File: config.mk
export PLATFORM = ihp-sg13g2
export DESIGN_NAME = call_scheduler
export DESIGN_NICKNAME = d
export VERILOG_FILES = /design/src/rtl/call_scheduler_pkg.sv /design/src/rtl/call_scheduler_button_debounce.sv /design/src/rtl/call_scheduler.sv
export SDC_FILE = /design/constraint.sdc
export NUM_CORES = 1
export LEC_CHECK = 0
export ABC_AREA = 1
export BUFFER_PORTS_ARGS = -buffer_cell sg13g2_buf_2
export CORE_MARGIN = 24
export CORE_UTILIZATION = 39
export CTS_BUF_LIST = sg13g2_buf_2 sg13g2_buf_4 sg13g2_buf_8
export DETAILED_ROUTE_END_ITERATION = 7
export MAX_ROUTING_LAYER = Metal4
export PLACE_DENSITY = 0.66
export SETUP_SLACK_MARGIN = 0.5
export SLEW_MARGIN = 25
export SYNTH_ARGS = -nofsm -noshare
export SYNTH_HDL_FRONTEND = slang
export SYNTH_SLANG_ARGS = --single-unit
File: constraint.sdc
create_clock -name clk -period 1.2 [get_ports clk]
set_input_delay 0.18 -clock clk [delete_from_list [all_inputs] [get_ports clk]]
set_output_delay 0.18 -clock clk [all_outputs]
set_load 0.01 [all_outputs]
File: src/rtl/call_scheduler_pkg.sv
// Shared floor labels, direction codes and scheduler state encoding for the
// elevator call scheduler and anything that talks to it.
package call_scheduler_pkg;

    localparam logic [1:0] F1    = 2'b00;
    localparam logic [1:0] F2    = 2'b01;
    localparam logic [1:0] F3    = 2'b10;
    localparam logic [1:0] F_INV = 2'b11;

    localparam logic [1:0] DIR_IDLE = 2'b00;
    localparam logic [1:0] DIR_UP   = 2'b01;
    localparam logic [1:0] DIR_DOWN = 2'b10;
    localparam logic [1:0] DIR_SOS  = 2'b11;

    typedef enum logic [1:0] {
        ST_IDLE = 2'b00,
        ST_UP   = 2'b01,
        ST_DOWN = 2'b10,
        ST_SOS  = 2'b11
    } state_t;

endpackage

File: src/rtl/call_scheduler_button_debounce.sv
// Per-button debouncer: accepts a new level after it has been stable for
// DEBOUNCE_CYCLES cycles and emits one registered pulse on each rising level.
module button_debounce #(
    parameter int DEBOUNCE_CYCLES = 4,
    parameter int CNT_W           = 3
) (
    input  logic clk,
    input  logic rst,
    input  logic raw,
    output logic level,
    output logic press
);

    localparam logic [CNT_W-1:0] LAST = CNT_W'(DEBOUNCE_CYCLES - 1);

    logic [CNT_W-1:0] r_cnt;
    logic             r_level;
    logic             r_level_q;
    logic             r_press;

    always_ff @(posedge clk or posedge rst) begin
        if (rst) begin
            r_cnt     <= '0;
            r_level   <= 1'b0;
            r_level_q <= 1'b0;
            r_press   <= 1'b0;
        end else begin
            r_level_q <= r_level;
            r_press   <= r_level & ~r_level_q;
            // The count only advances while raw disagrees with the accepted level.
            if (raw == r_level) begin
                r_cnt <= '0;
            end else if (r_cnt == LAST) begin
                r_level <= raw;
                r_cnt   <= '0;
            end else begin
                r_cnt <= r_cnt + 1'b1;
            end
        end
    end

    assign level = r_level;
    assign press = r_press;

endmodule

File: src/rtl/call_scheduler.sv
// Elevator call scheduler: debounced buttons feed a pending-request register,
// and a SCAN FSM picks the registered goal floor and travel direction.
module call_scheduler
    import call_scheduler_pkg::*;
#(
    parameter int DEBOUNCE_CYCLES = 4,
    parameter int CNT_W           = 3
) (
    input  logic       clk,
    input  logic       rst,
    input  logic       button1,
    input  logic       button2,
    input  logic       button3,
    input  logic [1:0] floor,
    input  logic       moving,
    input  logic       door_open,
    input  logic       sos_mode,
    output logic       led1,
    output logic       led2,
    output logic       led3,
    output logic [1:0] goal_floor,
    output logic       goal_valid,
    output logic [1:0] dir
);

    logic [2:0] w_raw;
    logic [2:0] w_level;
    logic [2:0] w_press;
    logic [2:0] w_accept;
    logic [2:0] w_at;
    logic [2:0] w_above;
    logic [2:0] w_below;
    logic [2:0] w_pend_next;
    logic       w_floor_ok;
    logic       w_any_above;
    logic       w_any_below;
    logic [1:0] w_low_above;
    logic [1:0] w_high_below;

    state_t     r_state, w_state_next;
    logic [2:0] r_pend;
    logic [1:0] r_goal, w_goal_next;
    logic [1:0] r_dir, w_dir_next;
    logic       r_goal_valid, w_valid_next;

    assign w_raw = {button3, button2, button1};

    for (genvar g = 0; g < 3; g++) begin : g_btn
        button_debounce #(
            .DEBOUNCE_CYCLES(DEBOUNCE_CYCLES),
            .CNT_W          (CNT_W)
        ) u_debounce (
            .clk  (clk),
            .rst  (rst),
            .raw  (w_raw[g]),
            .level(w_level[g]),
            .press(w_press[g])
        );
    end

    // A press only counts while its button is still debounced-high.
    assign w_accept   = w_press & w_level;
    assign w_floor_ok = (floor != F_INV);
    assign w_at[0]    = (floor == F1) & ~moving & door_open;
    assign w_at[1]    = (floor == F2) & ~moving & door_open;
    assign w_at[2]    = (floor == F3) & ~moving & door_open;

    // Clear wins over set, so a press at the floor being served is absorbed.
    always_comb begin
        w_pend_next = '0;
        if (!sos_mode) begin
            w_pend_next = (r_pend | ((r_state == ST_SOS) ? 3'b000 : w_accept)) & ~w_at;
        end
    end

    always_comb begin
        w_above = '0;
        w_below = '0;
        case (floor)
            F1:      w_above = r_pend & 3'b110;
            F2:      begin
                         w_above = r_pend & 3'b100;
                         w_below = r_pend & 3'b001;
                     end
            F3:      w_below = r_pend & 3'b011;
            default: ;
        endcase
    end

    assign w_any_above  = |w_above;
    assign w_any_below  = |w_below;
    assign w_low_above  = w_above[1] ? F2 : F3;
    assign w_high_below = w_below[1] ? F2 : F1;

    always_comb begin
        w_state_next = r_state;
        w_goal_next  = r_goal;
        w_dir_next   = r_dir;
        w_valid_next = r_goal_valid;
        if (sos_mode) begin
            w_state_next = ST_SOS;
            w_goal_next  = F1;
            w_dir_next   = DIR_SOS;
        end else if (w_floor_ok) begin
            if (r_state == ST_SOS) begin
                w_state_next = ST_IDLE;
                w_goal_next  = floor;
                w_dir_next   = DIR_IDLE;
            end else if (w_any_above && (r_state != ST_DOWN || !w_any_below)) begin
                // Keep going the current way while work remains in that direction.
                w_state_next = ST_UP;
                w_goal_next  = w_low_above;
                w_dir_next   = DIR_UP;
            end else if (w_any_below) begin
                w_state_next = ST_DOWN;
                w_goal_next  = w_high_below;
                w_dir_next   = DIR_DOWN;
            end else begin
                w_state_next = ST_IDLE;
                w_goal_next  = floor;
                w_dir_next   = DIR_IDLE;
            end
        end
        if (sos_mode || w_floor_ok) begin
            w_valid_next = (w_goal_next != floor);
        end
    end

    always_ff @(posedge clk or posedge rst) begin
        if (rst) begin
            r_state      <= ST_IDLE;
            r_pend       <= '0;
            r_goal       <= F1;
            r_dir        <= DIR_IDLE;
            r_goal_valid <= 1'b0;
        end else begin
            r_state      <= w_state_next;
            r_pend       <= w_pend_next;
            r_goal       <= w_goal_next;
            r_dir        <= w_dir_next;
            r_goal_valid <= w_valid_next;
        end
    end

    assign led1       = r_pend[0];
    assign led2       = r_pend[1];
    assign led3       = r_pend[2];
    assign goal_floor = r_goal;
    assign goal_valid = r_goal_valid;
    assign dir        = r_dir;

endmodule

==> flow_summary_export.csv, run 1 <==
group,metric,value,unit
drt,route.metal4.wl,94,um
global_routing,overflow,0,
drt,vias_per_cell,5.51,
cts,postCtsHoldBufs,0,
placed_design,dp_hpwl,2550,um
yosys,synth_seq_cells,26,
pwr,max-vdd-ir-drop,0.00696,V
cts,cts_buffer_depth,2,
timing,skew,0.00375,ns
pwr,p_leak,164,nW
yosys,synth_warnings,1,
setup_path,worst-path-buf-inv,1,
global_routing,grt_max_degree,9,
setup_path,path_delay_family,"simple AND/OR/NAND/NOR gates",
cts,cts_tree,"done",
drt,wirelength_metal2,1880,um
setup_path,startpoint,"floor[1]",
die,die_h,122,um
timing,worst_pin_slew,0.214,ns
timing,fmax,0.996,GHz
timing,drv_fanout,0,
die,std_cell_rows,18,
setup_path,worstReg2RegEnd,"goal_valid$_DFFE_PP0P_",
global_routing,first_global_vias,883,
layout,diodes,0,
pwr,seqPwrFrac,0.683,
cts,clock_latency,0.20,ns
drt,num_vias,921,
setup_path,required,1.28,ns
cts,cts_sinks,26,
global_routing,grt_pass1_wl,5330,um
setup_path,endpoint,"goal_valid$_DFFE_PP0P_",
placed_design,routabilityCongestion,0.594,
setup_path,critPathMaxStageDelay,0.15,ns
global_routing,grtUsageTotal,0.0470,
die,die_area,14900,um2
min_path,hp-class,"in -> reg",
layout,areaGrowthSynthToFinish,21.3,%
setup_path,crit_path_max_fanout,8,
yosys,syn_inst,123,
status,status,"completed",
drt,wl,3570,um
layout,final_nets,176,
yosys,yosysSeqAreaShare,0.598,
drt,drt-pass1-iter-count,4,
pwr,combPwrFrac,0.170,
drt,first_iter_violations,85,
timing,hold_viol_final,0,
setup_path,path_cells,"buf_2, nand2_2, nand2_2, nand2_2, nand3_1, nand3_1, nand2_1, nand2_2, nand2_2, nand2_2, nor2_2, a21oi_2",
cts,clk_pin_slew,0.04,ns
pwr,clkPwrFrac,0.148,
pwr,total_power,0.00240,W
timing,slew_headroom,0.915,
timing,period_minus_slack,1.00,ns
pwr,switching_share,0.198,
yosys,ys_types,21,
setup_path,critPathLaunchType,"primary input",
timing,setup_violations,0,
setup_path,path_common_cell,"nand2_2",
placed_design,io_buffers,17,
setup_path,rr_worst_depth,9,
setup_path,worstSetupEndpointType,"flip-flop",
setup_path,crit_type,"in -> reg",
die,die_x,122,um
pwr,power_density,931,nW/um2
setup_path,r2r_start,"r_pend[1]$_DFF_PP0_",
die,nWellTaps,0,
drt,drc,0,
setup_path,r2r_slack,0.20,ns
timing,fin_crit_sh,0.837,
pwr,internal-power,0.00193,W
die,start_util,0.426,
timing,fin_setup_tns,0,ns
yosys,netlist_area,2130,um2
cts,cts_root_buf,"buf_4",
setup_path,crit_arrival,1.09,ns
drt,wl_per_cell,21.4,um
timing,rsz0062_at_grt,"yes",
flow_run,max_cap_viol_count,0,
drt,ant_nets,0,
cts,htree_levels,2,
setup_path,crit_slowest_cell,"nand3_1",
die,io_pins,18,
yosys,synthesis.nets,133,
global_routing,antenna_found_initial,0,
die,core_area,5000,um2
cts,cts_buffers,5,
drt,metal3_length,1600,um
pwr,p_switching,0.000475,W
yosys,post_synth.cell_area_avg,17.3,um2
timing,slew_viol_final,0,
layout,drive_gt1_frac,0.329,
setup_path,crit_cells,12,
final cells by class:
type                    count  area (um2)
fillers                   290        2410
flip-flops and latches     26        1290
multi-input cells          76         751
repair buffers             36         327
inverters                  21         123
clock buffers               6        81.6
clock inverters             2        10.9
cell usage after synthesis, drive strengths merged:
library cell,n,area share
and3,2,0.012
nor2,14,0.051
xnor2,1,0.0068
nand2b,1,0.0043
a21oi,10,0.045
nand3,5,0.021
nor4,1,0.0051
dfrbpq,26,0.60
nand2,23,0.095
nor3,9,0.038
mux2,3,0.026
xor2,2,0.014
inv,21,0.057
nor2b,4,0.019
a221oi,1,0.0068
through the flow:
stage	worst slack, ns	instance area (um2)	utilization	cells	hold WS [ns]
2_1_floorplan	0.307	2130	-	123	0.214
3_3_place_gp	0.143	2310	0.462	143	0.219
3_5_place_dp	0.0700	2310	0.462	143	0.220
4_1_cts	0.262	2480	0.497	160	0.179
5_1_grt	0.141	2580	0.517	167	0.170
6_report	0.196	2580	0.517	167	0.183
worst register-to-register path, stage by stage, from the launching register on:
cell	delay [ns]
dfrbpq_2	0.20
nand2_2	0.07
a21oi_2	0.09
nand3_1	0.16
nand2_1	0.08
nand2_2	0.08
nand2_2	0.04
nand2_2	0.05
nor2_2	0.06
a21oi_2	0.06
sequential cells by signal (all words and copies together) (netlist names):
| name | count |
|---|---|
| r_pend | 3 |
| g_btn.u_debounce.level | 3 |
| g_btn.u_debounce.press | 3 |
| goal_floor | 2 |
| goal_valid | 1 |
| dir | 2 |
| g_btn.u_debounce.r_level_q | 3 |
| g_btn.u_debounce.r_cnt | 9 |
worst min path at each step:
stage / from / to / slack (ns) / cells after the start
2_1_floorplan: g_btn[0].u_debounce.r_level_q$_DFF_PP0_ / g_btn[0].u_debounce.press$_DFF_PP0_ / 0.21 / 1
3_3_place_gp: g_btn[0].u_debounce.r_level_q$_DFF_PP0_ / g_btn[0].u_debounce.press$_DFF_PP0_ / 0.22 / 1
3_5_place_dp: g_btn[2].u_debounce.r_level_q$_DFF_PP0_ / g_btn[2].u_debounce.press$_DFF_PP0_ / 0.22 / 1
4_1_cts: sos_mode / r_pend[2]$_DFF_PP0_ / 0.18 / 2
5_1_grt: button1 / g_btn[0].u_debounce.level$_DFFE_PP0P_ / 0.17 / 2
6_report: sos_mode / r_pend[0]$_DFF_PP0_ / 0.18 / 2
cells by family after synthesis:
group	after synthesis	synth area share
multiplexers	3	0.0256
AND/OR/NAND/NOR	59	0.246
buffers and inverters	21	0.0571
AO/OA/AOI/OAI	11	0.0520
flip-flops	26	0.598
XOR/XNOR	3	0.0205
power by group through the flow:
stage	logic, W	registers [W]	clock network [W]
after floorplan	0.000251	0.00163	0
final	0.000408	0.00164	0.000355
after detailed placement	0.000350	0.00165	0
after global placement	0.000338	0.00165	0
after global routing	0.000458	0.00167	0.000397
after CTS	0.000372	0.00164	0.000367
placed cells by master, fill, tap and decap left out, drive strengths merged:
master / synthesis / routed
buf: 0 / 42
dfrbpq: 26 / 26
inv: 21 / 23
nand2: 23 / 23
nor2: 14 / 14
a21oi: 10 / 10
nor3: 9 / 9
nand3: 5 / 5
nor2b: 4 / 4
mux2: 3 / 3
xor2: 2 / 2
and3: 2 / 2
a221oi: 1 / 1
nor4: 1 / 1
xnor2: 1 / 1
nand2b: 1 / 1
per-layer routing:
metal | GRT usage | up-vias | share of wire
Metal1 | - | 493 | -
Metal2 | 0.0854 | 406 | 0.53
Metal3 | 0.0536 | 22 | 0.45
Metal4 | 0 | 0 | 0.026
Metal5 | - | - | 0
timing repair:
item / 4_1_cts / 5_1_grt
setup buffers: 9 / 7
setup endpoints to repair: 7 / 13
pin swaps: 5 / 6
gates resized for setup: 5 / 9
Note: power is estimated with default switching activity, not from simulation.
==> run 2, diff against run 1 <==
Settings changed: PLACE_DENSITY 0.66 to 0.69.
Clock period 1.2 ns to 0.85 ns, I/O delays scaled along.
==> run 2 against run 1 <==
Effect of this change: the run now ends with setup timing unresolved; sequential share of layout area is 7.1 points lower; worst hold slack worse by 0.046 ns; non-clock buffer count is 31 higher; critical path depth is 2 lower; setup slack worse by 0.28 ns; register-to-register slack worse by 0.28 ns; global-route usage is 0.61 points higher; critical endpoint unchanged; largest power group unchanged.
==> flow_summary_export.csv, run 2 (synthesized netlist as in run 1, its figures left out) <==
group,metric,value,unit
min_path,hp-class,"in -> reg",
placed_design,dp_hpwl,2780,um
timing,setup_slack,-0.0797,ns
pwr,p_switching,0.000819,W
setup_path,path_delay_family,"simple AND/OR/NAND/NOR gates",
pwr,internal-power,0.00298,W
layout,final_cell_mix,"38 x buf_1, 21 x buf_2, 17 x inv_1",
timing,slew_viol_final,0,
drt,metal3_length,1640,um
die,die_h,122,um
setup_path,critPathLaunchType,"flip-flop",
setup_path,critPathMaxStageDelay,0.20,ns
global_routing,grtUsageTotal,0.0530,
flow_run,max_cap_viol_count,0,
global_routing,overflow,0,
layout,largest_register,"g_btn.u_debounce.r_cnt",
pwr,max-vdd-ir-drop,0.0108,V
layout,multi_input_area,838,um2
timing,worst_pin_slew,0.175,ns
die,io_pins,18,
timing,skew,0.00779,ns
setup_path,worst-path-buf-inv,0,
timing,setup_violations,3,
timing,period_minus_slack,0.930,ns
pwr,total_power,0.00380,W
layout,areaGrowthSynthToFinish,42.5,%
timing,hold_viol_final,0,
cts,cts_sinks,26,
cts,clock_latency,0.20,ns
layout,layoutNonFillerInstCount,198,
drt,vias_per_cell,4.99,
setup_path,worstSetupEndpointType,"flip-flop",
global_routing,grt_max_degree,9,
drt,wl_per_cell,20.1,um
pwr,clkPwrFrac,0.132,
setup_path,crit_path_max_fanout,3,
drt,drc,0,
die,std_cell_rows,18,
layout,design_area,3030,um2
layout,drive_gt1_frac,0.455,
cts,postCtsHoldBufs,0,
placed_design,place_inst,167,
pwr,power_density,1250,nW/um2
global_routing,first_global_vias,1039,
layout,final_nets,207,
cts,clk_pin_slew,0.05,ns
status,violations,"setup timing",
setup_path,path_common_cell,"nand2_2",
timing,slew_headroom,0.930,
pwr,p_leak,142,nW
layout,largest_reg_flops,9,
drt,num_vias,988,
placed_design,placed_area,2540,um2
status,status,"finished with violations",
cts,htree_levels,2,
setup_path,crit_type,"reg -> reg",
pwr,switching_share,0.215,
placed_design,routabilityCongestion,0.601,
timing,fin_crit_sh,1.09,
die,core_area,5000,um2
drt,ant_nets,0,
die,die_area,14900,um2
cts,cts_tree,"done",
setup_path,crit_arrival,1.01,ns
global_routing,grt_pass1_wl,6110,um
cts,cts_buffers,5,
setup_path,required,0.93,ns
drt,drt-pass1-iter-count,4,
pwr,combPwrFrac,0.248,
layout,post-route-util,0.607,
timing,rsz0062_at_grt,"yes",
layout,final-seq-area,1300,um2
timing,hold_ws,0.137,ns
drt,wl,3980,um
cts,cts_root_buf,"buf_4",
layout,final_common_cell,"buf_1",
die,die_x,122,um
die,start_util,0.426,
global_routing,antenna_found_initial,0,
drt,route.metal4.wl,39,um
setup_path,path_cells,"nand2_2, nand2_2, nand3_1, nand3_1, nand2_1, nand2_2, nand2_2, nand2_2, nor2_2, a21oi_2",
placed_design,io_buffers,17,
timing,fmax,1.08,GHz
drt,wirelength_metal2,2300,um
pwr,seqPwrFrac,0.620,
layout,fillers,274,
drt,first_iter_violations,51,
timing,drv_fanout,0,
die,nWellTaps,0,
layout,diodes,0,
setup_path,crit_slowest_cell,"dfrbpq_2",
cts,cts_buffer_depth,2,
## run 2: cell types whose count changed in the layout (fill, tap and decap cells not counted), moves of 4 or more
cell      change
nor2_2        +5
nor3_2        +5
dfrbpq_2      +5
nand2_1       -4
buf_1        +22
dfrbpq_1      -5
nor2_1        -5
nand2_2       +4
buf_8         +6
nor3_1        -5
## run 2: per-stage QoR
step / setup TNS, ns / setup WS [ns]
after floorplan: -0.0256 / -0.0256
after global placement: -0.203 / -0.124
after detailed placement: -0.326 / -0.173
after CTS: -0.101 / -0.0776
after global routing: -0.443 / -0.169
final: -0.158 / -0.0797
## run 2: power groups by stage
stage / Sequential [W] / Clock [W] / Combinational (W)
floorplan: 0.00235 / 0 / 0.000369
CTS: 0.00234 / 0.000515 / 0.000781
detailed placement: 0.00237 / 0 / 0.000565
global route: 0.00238 / 0.000578 / 0.00103
finish: 0.00235 / 0.000503 / 0.000942
global placement: 0.00235 / 0 / 0.000546
## run 2: area by class of cell
cell class                 instances  area share
clock buffer                       6      0.0269
clock inverter                     2     0.00359
inverter                          21      0.0473
multi-input combinational         76       0.276
sequential                        26       0.428
timing repair buffer              67       0.218
## run 2: layer usage
metal | track usage | up-vias | share of wire
Metal5 | - | - | 0
Metal4 | 0 | 0 | 0.0098
Metal3 | 0.0600 | 8 | 0.41
Metal2 | 0.0970 | 420 | 0.58
Metal1 | - | 560 | -
## run 2: final timing paths
check                                                           start  cells past startpoint  slack [ns]                                 endpoint
worst min register to register  g_btn[2].u_debounce.level$_DFFE_PP0P_                      0        0.24  g_btn[2].u_debounce.r_level_q$_DFF_PP0_
max in group asynchronous                                         rst                      3        0.52                       dir[0]$_DFFE_PP0P_
worst max register to register                    r_pend[0]$_DFF_PP0_                     10       -0.08                   goal_valid$_DFFE_PP0P_
worst max-delay path                              r_pend[0]$_DFF_PP0_                     10       -0.08                   goal_valid$_DFFE_PP0P_
worst min-delay path                                         sos_mode                      2        0.14                      r_pend[2]$_DFF_PP0_
min in group asynchronous                                         rst                      2        0.16   g_btn[2].u_debounce.r_cnt[0]$_DFF_PP0_
## run 2: what timing repair did
action	4_1_cts	5_1_grt
gates resized for setup	24	18
pin swaps	12	6
endpoints found under the setup margin	37	43
cloned	0	0
setup buffers	17	6
